<file path="config.mk">
export PLATFORM = ihp-sg13g2
export DESIGN_NAME = branch_flag_resolver
export DESIGN_NICKNAME = d
export VERILOG_FILES = /design/src/rtl/branch_flag_resolver.sv
export SDC_FILE = /design/constraint.sdc
export NUM_CORES = 1
export LEC_CHECK = 0
export BUFFER_PORTS_ARGS = -buffer_cell sg13g2_buf_4
export CAP_MARGIN = 20
export CORE_ASPECT_RATIO = 0.75
export CORE_UTILIZATION = 56
export DETAILED_ROUTE_END_ITERATION = 8
export PLACE_DENSITY = 0.85
export REMOVE_ABC_BUFFERS = 1
export SLEW_MARGIN = 10
export SYNTH_ARGS = -nofsm -noshare
export SYNTH_HDL_FRONTEND = slang
export SYNTH_SLANG_ARGS = --single-unit
</file>
<file path="constraint.sdc">
create_clock -name clk -period 5.84 [get_ports clk]
set_input_delay 0.292 -clock clk [delete_from_list [all_inputs] [get_ports clk]]
set_output_delay 0.292 -clock clk [all_outputs]
set_load 0.02 [all_outputs]
</file>
<file path="src/rtl/branch_flag_resolver.sv">
// -----------------------------------------------------------------------------
// branch_flag_resolver
//
// One-entry registered stage between the execute-stage flagger and PC-update
// logic. Takes the Z/N/V/C flags of (rs1 - rs2), resolves the RISC-V
// conditional branch selected by funct3, and holds taken / next_pc / illegal /
// misaligned until downstream accepts. Also keeps saturating taken and
// not-taken counters of accepted results.
//
// Ports
//   clk, reset_n         clock, async active-low reset
//   in_valid / in_ready  upstream handshake (in_ready = EMPTY || out_ready)
//   funct3, flags        branch selector and flagger output {C,V,N,Z}
//   pc, imm              branch address and sign-extended B-type offset
//   flush                drop held entry and any same-cycle capture
//   out_valid/out_ready  downstream handshake
//   taken, next_pc       resolved direction and target (pc+imm or pc+4)
//   illegal, misaligned  funct3 in {010,011}; taken target not word aligned
//   cnt_clear            synchronous clear of both counters
//   taken_cnt, not_taken_cnt  saturating counts of accepted results
// -----------------------------------------------------------------------------
module branch_flag_resolver #(
  parameter int WORDSIZE = 64,
  parameter int CNT_W    = 32
) (
  input  logic                clk,
  input  logic                reset_n,
  input  logic                in_valid,
  output logic                in_ready,
  input  logic [2:0]          funct3,
  input  logic [3:0]          flags,
  input  logic [WORDSIZE-1:0] pc,
  input  logic [WORDSIZE-1:0] imm,
  input  logic                flush,
  output logic                out_valid,
  input  logic                out_ready,
  output logic                taken,
  output logic [WORDSIZE-1:0] next_pc,
  output logic                illegal,
  output logic                misaligned,
  input  logic                cnt_clear,
  output logic [CNT_W-1:0]    taken_cnt,
  output logic [CNT_W-1:0]    not_taken_cnt
);

  typedef enum logic {ST_EMPTY = 1'b0, ST_FULL = 1'b1} state_t;

  state_t r_state, w_state_nxt;

  logic w_z, w_n, w_v, w_c;
  logic w_taken, w_illegal, w_mis;
  logic [WORDSIZE-1:0] w_next_pc;
  logic w_capture, w_consume;

  logic                r_taken, r_illegal, r_mis;
  logic [WORDSIZE-1:0] r_next_pc;
  logic [CNT_W-1:0]    r_taken_cnt, r_not_taken_cnt;

  // ---------------------------------------------------------------------------
  // Branch resolution (combinational from the incoming request)
  // ---------------------------------------------------------------------------
  assign {w_c, w_v, w_n, w_z} = flags;

  always_comb begin
    w_taken   = 1'b0;
    w_illegal = 1'b0;
    case (funct3)
      3'b000:  w_taken = w_z;              // BEQ
      3'b001:  w_taken = ~w_z;             // BNE
      3'b100:  w_taken = w_n ^ w_v;        // BLT
      3'b101:  w_taken = ~(w_n ^ w_v);     // BGE
      3'b110:  w_taken = ~w_c;             // BLTU: carry clear means a < b
      3'b111:  w_taken = w_c;              // BGEU
      default: w_illegal = 1'b1;           // 010/011 are not branches
    endcase
  end

  // Both sums wrap at WORDSIZE bits; the carry is intentionally dropped.
  assign w_next_pc = w_taken ? (pc + imm) : (pc + WORDSIZE'(4));
  assign w_mis     = w_taken && (w_next_pc[1:0] != 2'b00);

  // ---------------------------------------------------------------------------
  // Handshake qualifiers; flush overrides both directions
  // ---------------------------------------------------------------------------
  assign w_capture = in_valid  && in_ready  && !flush;
  assign w_consume = out_valid && out_ready && !flush;

  // ---------------------------------------------------------------------------
  // FSM: state register
  // ---------------------------------------------------------------------------
  always_ff @(posedge clk or negedge reset_n) begin
    if (!reset_n) r_state <= ST_EMPTY;
    else          r_state <= w_state_nxt;
  end

  // FSM: next state
  always_comb begin
    w_state_nxt = r_state;
    if (flush) begin
      w_state_nxt = ST_EMPTY;
    end else begin
      case (r_state)
        ST_EMPTY: if (w_capture) w_state_nxt = ST_FULL;
        ST_FULL:  begin
          // Back-to-back consume + capture keeps the stage full.
          if (w_consume && !w_capture) w_state_nxt = ST_EMPTY;
        end
        default:  w_state_nxt = ST_EMPTY;
      endcase
    end
  end

  // FSM: outputs. in_ready depends only on state and out_ready, so there is
  // no combinational path from in_valid to out_valid.
  always_comb begin
    out_valid = (r_state == ST_FULL);
    in_ready  = (r_state == ST_EMPTY) || out_ready;
  end

  // ---------------------------------------------------------------------------
  // Result holding register: loads only on an accepted, unflushed capture, so
  // values stay put while stalled.
  // ---------------------------------------------------------------------------
  always_ff @(posedge clk or negedge reset_n) begin
    if (!reset_n) begin
      r_taken   <= 1'b0;
      r_illegal <= 1'b0;
      r_mis     <= 1'b0;
      r_next_pc <= '0;
    end else if (w_capture) begin
      r_taken   <= w_taken;
      r_illegal <= w_illegal;
      r_mis     <= w_mis;
      r_next_pc <= w_next_pc;
    end
  end

  assign taken      = r_taken;
  assign illegal    = r_illegal;
  assign misaligned = r_mis;
  assign next_pc    = r_next_pc;

  // ---------------------------------------------------------------------------
  // Performance counters: bump on an output handshake, saturate at all-ones.
  // Illegal results are never taken, so they land in the not-taken count.
  // ---------------------------------------------------------------------------
  always_ff @(posedge clk or negedge reset_n) begin
    if (!reset_n) begin
      r_taken_cnt     <= '0;
      r_not_taken_cnt <= '0;
    end else if (cnt_clear) begin
      r_taken_cnt     <= '0;
      r_not_taken_cnt <= '0;
    end else if (w_consume) begin
      if (r_taken) begin
        if (!(&r_taken_cnt)) r_taken_cnt <= r_taken_cnt + CNT_W'(1);
      end else begin
        if (!(&r_not_taken_cnt)) r_not_taken_cnt <= r_not_taken_cnt + CNT_W'(1);
      end
    end
  end

  assign taken_cnt     = r_taken_cnt;
  assign not_taken_cnt = r_not_taken_cnt;

endmodule

</file>
After elaboration in Yosys (flattened, before gate mapping). Index checks and enable logic that the tools add are counted.

$add $sub $neg: 4. Equality and inequality tests: 8. Muxes and demuxes: 15. Bitwise operators: 5. Reductions and logical operators: 18.

Operator list (count): 32-bit 2-to-1 mux (8); 32-bit by 1-bit adder with 32-bit output (second input constant) (2); 64-bit by 3-bit adder with 64-bit output (second input constant) (1); 64-bit adder (1); 64-bit 2-to-1 mux (1); 32-bit AND reduction (2); 3-bit == test (second input constant) (4); 1-bit logical AND (6); 2-bit != test (second input constant) (3); 1-bit case mux with 6 select lines (1); 3-bit AND reduction (2); 2-bit nonzero test (3); 6-bit OR reduction (1); 1-bit 2-to-1 mux (4); 1-bit NOT (4); 3-bit by 1-bit == test with 1-bit output (second input constant) (1); 3-bit zero test (1); 1-bit zero test (2); 1-bit case mux with 2 select lines (1); 1-bit logical OR (1); 1-bit bitwise XOR (1).

Flip-flop bits (word level): 132. Input port bits: 141.

Depth between registers and ports, before layout. Gate-level depths: netlist of run 1.

Word-level depth: 9. Gate-level depth with buffers: 22. Mapped depth without buffers: 18.

Least setup slack after synthesis of run 1. OpenSTA, ideal clock, no wires.

Path type: input-to-reg. From: in pc[3]. To: reg r_next_pc[63] (netlist: next_pc[63]). Library setup time: 0.128 ns. Arrival time: 3.082 ns. Slack: 2.630 ns. Stages: 22. Buffers on the path: 4. Cells stage by stage: buf_8 and4_1 and4_1 buf_8 nand4_1 nor4_2 and4_1 and4_1 and4_1 buf_4 and4_2 nand4_1 nor2_2 and2_2 and3_2 buf_8 nand4_1 nor2_2 nand2_2 xor2_1 mux2_1 o21ai_1.

Longest elaborated chain between the ends: 2. Elaborated cells on any way between the ends: 3. Classes of those cells: add/sub: 2; mux: 1.

RTL lines: start: declaration (RTL line 32) `input logic [WORDSIZE-1:0] pc,`; 64-bit by 3-bit adder with 64-bit output or 64-bit adder (tied branches) (RTL line 79) `assign w_next_pc = w_taken ? (pc + imm) : (pc + WORDSIZE'(4));`; 64-bit 2-to-1 mux * (RTL line 79); end signal: assignment (RTL line 134) `r_next_pc <= w_next_pc;`; end: declaration (RTL line 56) `logic [WORDSIZE-1:0] r_next_pc;`.

Mark *: on every way between the ends. The rest lies on a longest branch, timed or not. A chain may end at the register's enable or synchronous reset.

Worst setup path after layout of run 1. Ends and elaborated chain as after synthesis.

==> key figures, run 1 <==
Synthesis
  • Post-Syn Area per Cell: 13.3 sq um
  • Post-synth top cells: o21ai_1 (175), nor2_1 (162), nand2_1 (157), dfrbpq_1 (132), buf_1 (124)
  • Yosys cell types: 35
  • Synth top area share: 33.5%
  • Register area share after synthesis: 33.5%
  • Synth Register Bits: 132
  • Top FF cell, synth: dfrbpq_1
  • Dominant cell type by area after synthesis: dfrbpq_1
  • Cells after synthesis: 1455
  • Synthesized cell area: 19300 sq um
  • Cell with the most instances after synthesis: o21ai_1
  • Area contributors post-synth: dfrbpq_1 (33%), xnor2_1 (9.0%), o21ai_1 (8.2%)
  • Yosys warns: 1

Layout
  • Final Instance Area: 24300 sq um
  • Area growth syn-to-layout: 25.9%
  • Ant diodes: 0
  • Nets@finish: 1867
  • Fraction of layout cells with a size suffix above 1: 19.0%
  • Layout fillers: 1546

STA
  • Final worst-path cycle share: 56.2%
  • Setup TNS: 0 ps
  • Final number of setup-violating endpoints: 0
  • WHS: 62.5 ps
  • RSZ-0062 raised after global routing: false
  • Slew headroom: 82.6%
  • Slew @ Worst Pin: 437 ps
  • Post-layout min period: 3280 ps
  • Max Slew Vio Count: 0
  • Max-fanout violation count: 1
  • Fmax: 305 MHz
  • Final WS setup: 2560 ps
  • Layout Skew: 13.2 ps
  • Hold Fails Final Rpt: 0

Clocking
  • Reg clk slew, reported paths: 30 ps
  • CTS buffer count: 49
  • Setup Buffers After CTS: 0
  • CTS tree: built
  • Clock tree buffer depth: 3
  • PostCTS Resize Cnt: 0
  • CTS H-tree depth: 5
  • Root Driver: buf_8
  • CTS Hold Bufs: 0
  • CTS Sinks: 132
  • Worst skew pair latency: 370 ps

Setup path
  • CP Class: in -> reg
  • Crit. End Element: register
  • Critical path, cell by cell: buf_4 > and4_1 > and4_1 > nand4_1 > nor4_2 > and4_1 > and4_1 > and4_1 > and4_2 > nand4_1 > nor2_2 > and2_2 > and3_2 > nand4_1 > nor2_2 > nand2_2 > xor2_1 > mux2_1 > o21ai_1
  • Critical path peak fanout: 7
  • Crit-path max cell delay: 260 ps
  • Critical Path AT: 3520 ps
  • Critical Path Most Common Cell: and4_1
  • R2R depth: 10
  • RR Startpoint: not_taken_cnt[6]$_DFFE_PN0P_
  • Setup crit start kind: input pin
  • Crit Reg-Reg Endpoint: not_taken_cnt[28]$_DFFE_PN0P_
  • CP max-delay cell: nand4_1
  • R2R Setup Slk: 3450 ps
  • Worst Path Required: 6080 ps

Detailed routing
  • Post-DR wirelength/cell: 26.7 um
  • Metal4 WL: 1.96 mm
  • DRC Markers: 0
  • Drt first pass iters: 5
  • Vias: 10800
  • Metal3 wire len: 20.3 mm
  • Post-Route WL: 46.2 mm
  • Post-DRT Antenna Nets: 0
  • Iteration-0 DRC Markers: 793
  • Vias/cell: 6.26
  • Metal2 WL: 23.8 mm

Floorplan
  • Die height: 196 um
  • Core Box Area: 34000 sq um
  • Row count: 42
  • Tapcell Cnt: 0
  • Die area: 48900 sq um
  • Die extent in x: 249 um
  • I/O pin cnt: 274
  • Initial Utilization: 56.8%

Placed design
  • RD Place Congestion: 0.579
  • Port Buffers: 273
  • Place WS: 2180 ps
  • Placed cell areas: 22800 sq um
  • Dpl hpwl: 36.0 mm

Outcome
  • Failing checks: max-fanout violations
  • Status: finished, violations left

Worst hold path
  • Worst Hold Class: in -> reg
  • Hold path cells: 2
  • Worst Hold Launch: flush
  • Hold Path End: out_valid$_DFF_PN0_

Global routing
  • Grt total ovfl: 0
  • Largest net degree at the start of global routing: 17
  • Global-route wire length before repair: 71.7 mm
  • Overall Global Routing Usage: 12.2%
  • Antenna violations before repair: 0
  • Via count of the first global-routing pass: 10700

Power
  • Power Density: 130 nW/um^2
  • Static Leak: 0.805 uW
  • Max VDD drop: 1980 uV

Flow run
  • Max Cap Violations: 0
-- kinds of logic after synthesis --
group | Yosys count | synth area share, %
AO/OA/AOI/OAI | 316 | 15.7
XOR/XNOR | 222 | 16.7
buffers and inverters | 178 | 6.83
flip-flops | 132 | 33.5
multiplexers | 4 | 0.376
AND/OR/NAND/NOR | 603 | 26.9
-- sequential cells by signal, summed over array words and instances (netlist names) --
signal	flops
taken	1
next_pc	64
out_valid	1
illegal	1
misaligned	1
taken_cnt	32
not_taken_cnt	32
-- power breakdown --
part	switching, uW	total (uW)	internal (uW)
clock network	364	1180	813
registers	37.3	1380	1350
logic	333	611	278
-- layout make-up --
class                           count  area [sq um]  share of cell area [%]
Timing Repair Buffer              357          4570                    18.8
Clock inverter                      4          21.8                  0.0895
Sequential cell                   132          6470                    26.6
Multi-Input combinational cell   1145         11500                    47.4
Clock buffer                       49          1500                    6.18
Inverter                           41           223                   0.918
-- metrics by stage --
| step | instances | utilization [%] | total power, uW |
|---|---|---|---|
| detailed placement | 1675 | 67.1 | 2000 |
| CTS | 1728 | 71.6 | 3180 |
| global route | 1728 | 71.6 | 3280 |
| finish | 1728 | 71.6 | 3170 |
| global placement | 1675 | 67.1 | 1980 |
| floorplan | 1318 | - | 1700 |
-- routing by layer --
metal	global-route usage (%)	up-vias	share of wire (%)
Metal5	0	-	0.043
Metal1	-	5526	-
Metal2	29.8	4920	52
Metal3	19.6	362	44
Metal4	0.521	8	4.2
-- layout by cell type, fill, tap and decap left out, types with 3 or more instances in the layout --
cell type,count
nor2_1,162
nand3b_1,3
or3_1,5
buf_16,16
nand4_1,40
nand2_1,157
xnor2_1,120
or4_1,4
and4_1,14
buf_4,273
or2_1,17
nor2b_1,23
and2_1,37
nor4_1,11
a21o_1,20
dfrbpq_1,132
nor3_1,28
inv_1,45
o21ai_1,175
buf_1,84
mux2_1,4
nand3_1,61
nand2b_1,18
a221oi_1,13
and3_1,16
a21oi_1,92
a22oi_1,16
buf_8,33
xor2_1,102
-- critical path: cells and delay by family --
kind	cells	cell delay (ps)
muxes	1	120
xor gates and xnor gates	1	90
AOI/OAI and AO/OA	1	70
and+or+nand+nor	15	2840
buffers and inverters	1	90
-- worst max-delay path by stage --
stage / start / end / slack (ps)
CTS: pc[3] / next_pc[63]$_DFFE_PN0P_ / 2570
finish: pc[3] / next_pc[63]$_DFFE_PN0P_ / 2560
floorplan: out_ready / next_pc[47]$_DFFE_PN0P_ / 2260
global placement: pc[3] / next_pc[63]$_DFFE_PN0P_ / 2290
detailed placement: pc[3] / next_pc[63]$_DFFE_PN0P_ / 2180
global route: pc[3] / next_pc[63]$_DFFE_PN0P_ / 2310
(Power assumes the default switching activity.)
==> inputs of run 2 (changes only) <==
--- a/config.mk
+++ b/config.mk
@@ -8,9 +8,9 @@
 export BUFFER_PORTS_ARGS = -buffer_cell sg13g2_buf_4
 export CAP_MARGIN = 20
 export CORE_ASPECT_RATIO = 0.75
-export CORE_UTILIZATION = 56
+export CORE_UTILIZATION = 51
 export DETAILED_ROUTE_END_ITERATION = 8
-export PLACE_DENSITY = 0.85
+export PLACE_DENSITY = 0.82
 export REMOVE_ABC_BUFFERS = 1
 export SLEW_MARGIN = 10
 export SYNTH_ARGS = -nofsm -noshare
==> constraint.sdc (replaced) <==
create_clock -name clk -period 2.9 [get_ports clk]
set_input_delay 0.145 -clock clk [delete_from_list [all_inputs] [get_ports clk]]
set_output_delay 0.145 -clock clk [all_outputs]
set_load 0.02 [all_outputs]
==> key figures, run 2 (same netlist as run 1, synthesis figures left out) <==
Outcome
  • Status: finished, violations left
  • Failing checks: max-fanout violations

Detailed routing
  • Metal3 wire len: 21.8 mm (+7.2%)
  • Post-DRT Antenna Nets: 0 (unchanged)
  • Vias: 11000 (+2.1%)
  • Post-Route WL: 47.9 mm (+3.8%)
  • Drt first pass iters: 5 (unchanged)
  • DRC Markers: 0 (unchanged)
  • Post-DR wirelength/cell: 26.9 um (+0.86%)
  • Iteration-0 DRC Markers: 706 (-11%)
  • Metal2 WL: 24.3 mm (+1.9%)
  • Vias/cell: 6.21 (-0.75%)
  • Metal4 WL: 1.80 mm (-8.1%)

Clocking
  • PostCTS Resize Cnt: 0 (unchanged)
  • Reg clk slew, reported paths: 30 ps (about the same)
  • CTS H-tree depth: 5 (unchanged)
  • Clock tree buffer depth: 3 (unchanged)
  • Root Driver: buf_8
  • CTS Sinks: 132 (unchanged)
  • Worst skew pair latency: 370 ps (about the same)
  • CTS buffer count: 49 (unchanged)
  • CTS tree: built

Layout
  • Layout fillers: 1875 (+21%)
  • Nets@finish: 1917 (+2.7%)
  • Max reg flops: 64 (unchanged)
  • Ant diodes: 0 (unchanged)
  • Commonest non-fill, non-tap cell in the layout: buf_4
  • Area growth syn-to-layout: 28.4%
  • Commonest non-fill, non-tap cells in the layout: buf_4 (275), o21ai_1 (175), nor2_1 (162)
  • Fraction of layout cells with a size suffix above 1: 18.7% (-0.31 points)
  • Final Instance Area: 24800 sq um (+2.0%)

STA
  • Layout Skew: 13.9 ps (+0.632 ps)
  • WHS: 22.9 ps (-39.6 ps)
  • Max Slew Vio Count: 0 (unchanged)
  • Fmax: 363 MHz
  • Hold Fails Final Rpt: 0 (unchanged)
  • Final number of setup-violating endpoints: 0 (unchanged)
  • Final WS setup: 148 ps (-2410 ps)
  • Slew headroom: 79.1% (-3.5 points)
  • Post-layout min period: 2750 ps
  • Slew @ Worst Pin: 524 ps (+87.5 ps)
  • Final worst-path cycle share: 94.9%
  • Max-fanout violation count: 1 (unchanged)
  • RSZ-0062 raised after global routing: false

Placed design
  • Placed cell areas: 23100 sq um (+1.3%)
  • RD Place Congestion: 0.577 (-0.36%)
  • Dpl hpwl: 37.5 mm (+4.3%)
  • Port Buffers: 273 (unchanged)
  • Place WS: -164 ps (-2340 ps)

Setup path
  • Setup crit start kind: input pin
  • Worst Path Required: 3130 ps (-2950 ps)
  • Critical path peak fanout: 5 (-2)
  • Critical Path AT: 2980 ps (-540 ps)
  • CP Class: in -> reg
  • Crit. End Element: register

Power
  • Static Leak: 0.963 uW (+20%)
  • Power Density: 258 nW/um^2 (+98%)
  • Max VDD drop: 3920 uV (+98%)
  • Power consumption: 6410 uW (+100%)

Global routing
  • Via count of the first global-routing pass: 11200 (+4.0%)
  • Antenna violations before repair: 0 (unchanged)
  • Largest net degree at the start of global routing: 17 (unchanged)
  • Overall Global Routing Usage: 11.7% (-0.52 points)
  • Grt total ovfl: 0 (unchanged)
  • Global-route wire length before repair: 74.2 mm (+3.5%)

Floorplan
  • Die area: 52900 sq um (+8.2%)
  • Initial Utilization: 51.8% (-5.0 points)
  • Die height: 204 um (+3.9%)
  • Core Box Area: 37300 sq um (+9.7%)
  • I/O pin cnt: 274 (unchanged)
  • Row count: 44 (+4.8%)
  • Tapcell Cnt: 0 (unchanged)
  • Die extent in x: 260 um (+4.1%)

Flow run
  • Max Cap Violations: 0 (unchanged)

Worst hold path
  • Worst Hold Class: in -> reg
-- run 2: changes by cell type in the layout (fill, tap and decap cells not counted) --
cell           previous run  this run
buf_4                   273       275
dlygate4sd3_1             0        12
buf_2                     0         2
buf_1                    84       118
-- run 2: critical path, stage by stage --
cell and delay, ps:
dlygate4sd3_1 360, buf_4 110, and4_1 160, nand4_1 120, buf_4 110, nor4_2 120
and4_1 180, and4_1 180, and4_1 170, and4_2 200, nand4_1 190, nor2_2 100
and2_2 110, and3_2 150, nand4_1 130, nor2_2 110, nand2_2 60, xor2_1 100
mux2_1 120, o21ai_1 70
-- run 2: final cells by class --
type	instances	area, sq um	share of cell area, %
clock buffers	49	1500	6.06
clock inverters	4	21.8	0.0878
inverters	41	223	0.899
flip-flops and latches	132	6470	26.1
multi-input cells	1145	11500	46.5
repair buffers	407	5060	20.4
-- run 2: metrics by stage --
step / instances / TNS, ps / util (%)
after floorplan: 1318 / -39740 / -
after global placement: 1712 / -295 / 61.9
after detailed placement: 1712 / -401 / 61.9
after CTS: 1777 / 0 / 66.5
after global routing: 1778 / 0 / 66.6
final: 1778 / 0 / 66.6
-- run 2: repair_timing --
| item | in CTS | in global routing |
|---|---|---|
| setup buffers | 0 | 1 |
| setup endpoints to repair | 0 | 4 |
| hold buffers | 12 | 0 |
| hold endpoints to repair | 12 | 0 |
-- run 2: report_power, final --
group / switching (uW) / internal [uW]
Combinational: 680 / 577
Sequential: 75.6 / 2710
Clock: 724 / 1640
Total: 1480 / 4930
-- run 2: final timing paths --
| path | endpoint | slack, ps | cells after the start | from |
|---|---|---|---|---|
| setup / recovery | next_pc[63]$_DFFE_PN0P_ | 150 | 20 | pc[6] |
| hold / removal | next_pc[24]$_DFFE_PN0P_ | 20 | 3 | pc[24] |
| setup reg to reg | not_taken_cnt[28]$_DFFE_PN0P_ | 630 | 10 | not_taken_cnt[3]$_DFFE_PN0P_ |
| hold reg to reg | next_pc[12]$_DFFE_PN0P_ | 280 | 2 | next_pc[12]$_DFFE_PN0P_ |
| max in group asynchronous | next_pc[20]$_DFFE_PN0P_ | 2020 | 5 | reset_n |
| min in group asynchronous | next_pc[55]$_DFFE_PN0P_ | 190 | 2 | reset_n |
-- run 2: routing by layer --
metal | global-route usage (%) | up-vias | share of wire (%)
Metal5 | 0 | - | 0.031
Metal4 | 0.766 | 6 | 3.8
Metal3 | 19.2 | 319 | 45
Metal2 | 27.9 | 5096 | 51
Metal1 | - | 5624 | -
==> inputs of run 3 (changes only) <==
--- a/config.mk
+++ b/config.mk
@@ -11,6 +11,7 @@
 export CORE_UTILIZATION = 51
 export DETAILED_ROUTE_END_ITERATION = 8
 export PLACE_DENSITY = 0.82
+export RECOVER_POWER = 50
 export REMOVE_ABC_BUFFERS = 1
 export SLEW_MARGIN = 10
 export SYNTH_ARGS = -nofsm -noshare
==> key figures, run 3 (same netlist as run 1, synthesis figures left out) <==
Clocking
  • Root Driver: buf_8
  • Clock tree buffer depth: 3 (unchanged)
  • CTS H-tree depth: 5 (unchanged)
  • CTS tree: built
  • CTS Sinks: 132 (unchanged)
  • Worst skew pair latency: 370 ps (about the same)
  • CTS buffer count: 49 (unchanged)
  • Reg clk slew, reported paths: 30 ps (about the same)
  • PostCTS Resize Cnt: 0 (unchanged)

Floorplan
  • Die extent in x: 260 um (unchanged)
  • Core Box Area: 37300 sq um (unchanged)
  • I/O pin cnt: 274 (unchanged)
  • Die area: 52900 sq um (unchanged)
  • Die height: 204 um (unchanged)
  • Row count: 44 (unchanged)
  • Tapcell Cnt: 0 (unchanged)
  • Initial Utilization: 51.8% (unchanged)

Detailed routing
  • Drt first pass iters: 5 (unchanged)
  • Iteration-0 DRC Markers: 711 (+0.71%)
  • Vias: 11000 (-0.054%)
  • DRC Markers: 0 (unchanged)
  • Vias/cell: 6.21 (about the same)
  • Metal4 WL: 1.86 mm (+3.3%)
  • Post-Route WL: 48.0 mm (+0.23%)
  • Metal2 WL: 24.3 mm (about the same)
  • Post-DRT Antenna Nets: 0 (unchanged)
  • Metal3 wire len: 21.9 mm (+0.38%)
  • Top sig layer: Metal5
  • Post-DR wirelength/cell: 27.0 um (+0.23%)

Setup path
  • Critical Path AT: 2980 ps (about the same)
  • Crit path from: pc[6]
  • CP Class: in -> reg
  • Setup crit start kind: input pin
  • R2R Setup Slk: 630 ps (about the same)
  • R2R depth: 10 (unchanged)
  • RR Startpoint: not_taken_cnt[2]$_DFFE_PN0P_
  • Crit. End Element: register
  • Critical path peak fanout: 5 (unchanged)
  • Crit Reg-Reg Endpoint: not_taken_cnt[28]$_DFFE_PN0P_
  • Worst Path Required: 3130 ps (about the same)

Global routing
  • Global-route wire length before repair: 74.2 mm (unchanged)
  • Overall Global Routing Usage: 11.7% (unchanged)
  • Via count of the first global-routing pass: 11200 (unchanged)
  • Grt total ovfl: 0 (unchanged)
  • Largest net degree at the start of global routing: 17 (unchanged)
  • Antenna violations before repair: 0 (unchanged)

Power
  • Power Density: 259 nW/um^2 (+0.18%)
  • Max VDD drop: 5030 uV (+28%)
  • Power consumption: 6280 uW (-2.0%)
  • Static Leak: 0.977 uW (+1.4%)

Layout
  • Max reg flops: 64 (unchanged)
  • Post-layout util: 65.1% (-1.5 points)
  • Ant diodes: 0 (unchanged)
  • Final Instance Area: 24300 sq um (-2.2%)
  • Commonest non-fill, non-tap cell in the layout: buf_4
  • Layout fillers: 1934 (+3.1%)
  • Nets@finish: 1917 (unchanged)
  • Fraction of layout cells with a size suffix above 1: 14.5% (-4.2 points)
  • Filler-free cell count of the finished design: 1778 (unchanged)
  • Commonest non-fill, non-tap cells in the layout: buf_4 (200), buf_1 (193), o21ai_1 (175)
  • Area growth syn-to-layout: 25.6%

STA
  • Slew headroom: 79.9% (+0.78 points)
  • RSZ-0062 raised after global routing: false
  • Final number of setup-violating endpoints: 0 (unchanged)
  • Max Slew Vio Count: 0 (unchanged)
  • Post-layout min period: 2750 ps (-2.93 ps)
  • Slew @ Worst Pin: 505 ps (-19.6 ps)
  • Hold Fails Final Rpt: 0 (unchanged)
  • Layout Skew: 15.0 ps (+1.12 ps)
  • Max-fanout violation count: 1 (unchanged)
  • WHS: 23.7 ps (+0.808 ps)
  • Fmax: 364 MHz (+0.11%)
  • Final worst-path cycle share: 94.8% (-0.10 points)

Placed design
  • Dpl cells: 1712 (unchanged)
  • Dpl hpwl: 37.5 mm (unchanged)
  • Placed cell areas: 23100 sq um (unchanged)
  • RD Place Congestion: 0.577 (unchanged)
  • Port Buffers: 273 (unchanged)

Worst hold path
  • Hold path cells: 3 (unchanged)
  • Worst Hold Class: in -> reg
  • Hold Path End: next_pc[24]$_DFFE_PN0P_
  • Worst Hold Launch: pc[24]

Flow run
  • Max Cap Violations: 0 (unchanged)

Outcome
  • Failing checks: max-fanout violations
  • Status: finished, violations left
-- run 3: cell types whose count changed in the layout (fill, tap and decap cells not counted) --
cell	delta
buf_4	-75
buf_1	+75
-- run 3: stage by stage --
step / setup slack [ps] / setup TNS (ps)
final: 151 / 0
after global routing: 3.92 / 0
after CTS: 36.1 / 0
after floorplan: -628 / -39740
after detailed placement: -164 / -401
after global placement: -135 / -295
-- run 3: worst max-delay path by stage --
| stage | end | slack [ps] | cells past startpoint |
|---|---|---|---|
| 6_report | next_pc[63]$_DFFE_PN0P_ | 150 | 20 |
| 4_1_cts | next_pc[63]$_DFFE_PN0P_ | 40 | 20 |
| 3_3_place_gp | next_pc[63]$_DFFE_PN0P_ | -140 | 20 |
| 2_1_floorplan | next_pc[47]$_DFFE_PN0P_ | -630 | 5 |
| 5_1_grt | next_pc[63]$_DFFE_PN0P_ | 4 | 20 |
| 3_5_place_dp | next_pc[63]$_DFFE_PN0P_ | -160 | 20 |
-- run 3: final cells by class --
type,instances,area (sq um),area share (%)
clock inverters,4,21.8,0.0897
clock buffers,49,1500,6.20
flip-flops and latches,132,6470,26.6
repair buffers,407,4520,18.6
multi-input cells,1145,11500,47.5
inverters,41,223,0.920
-- run 3: metal layers --
layer / vias to the layer above / global-route usage, %
Metal1: 5620 / -
Metal2: 5104 / 27.9
Metal3: 313 / 19.2
Metal4: 2 / 0.766
Metal5: - / 0
-- run 3: what timing repair did --
item,4_1_cts,5_1_grt
hold endpoints to repair,12,0
hold buffers,12,0
endpoints found under the setup margin,0,4
setup buffers,0,1
-- run 3: worst max-delay path: stages --
cell,delay (ps)
dlygate4sd3_1,360
buf_4,110
and4_1,160
nand4_1,120
buf_4,110
nor4_2,120
and4_1,180
and4_1,180
and4_1,170
and4_2,200
nand4_1,190
nor2_2,100
and2_2,110
and3_2,150
nand4_1,130
nor2_2,110
nand2_2,60
xor2_1,100
mux2_1,120
o21ai_1,70
-- run 3: power by group --
| part | switching, uW | total [uW] | internal (uW) |
|---|---|---|---|
| Clock | 723 | 2360 | 1640 |
| Sequential | 65.4 | 2780 | 2710 |
| Combinational | 679 | 1140 | 460 |
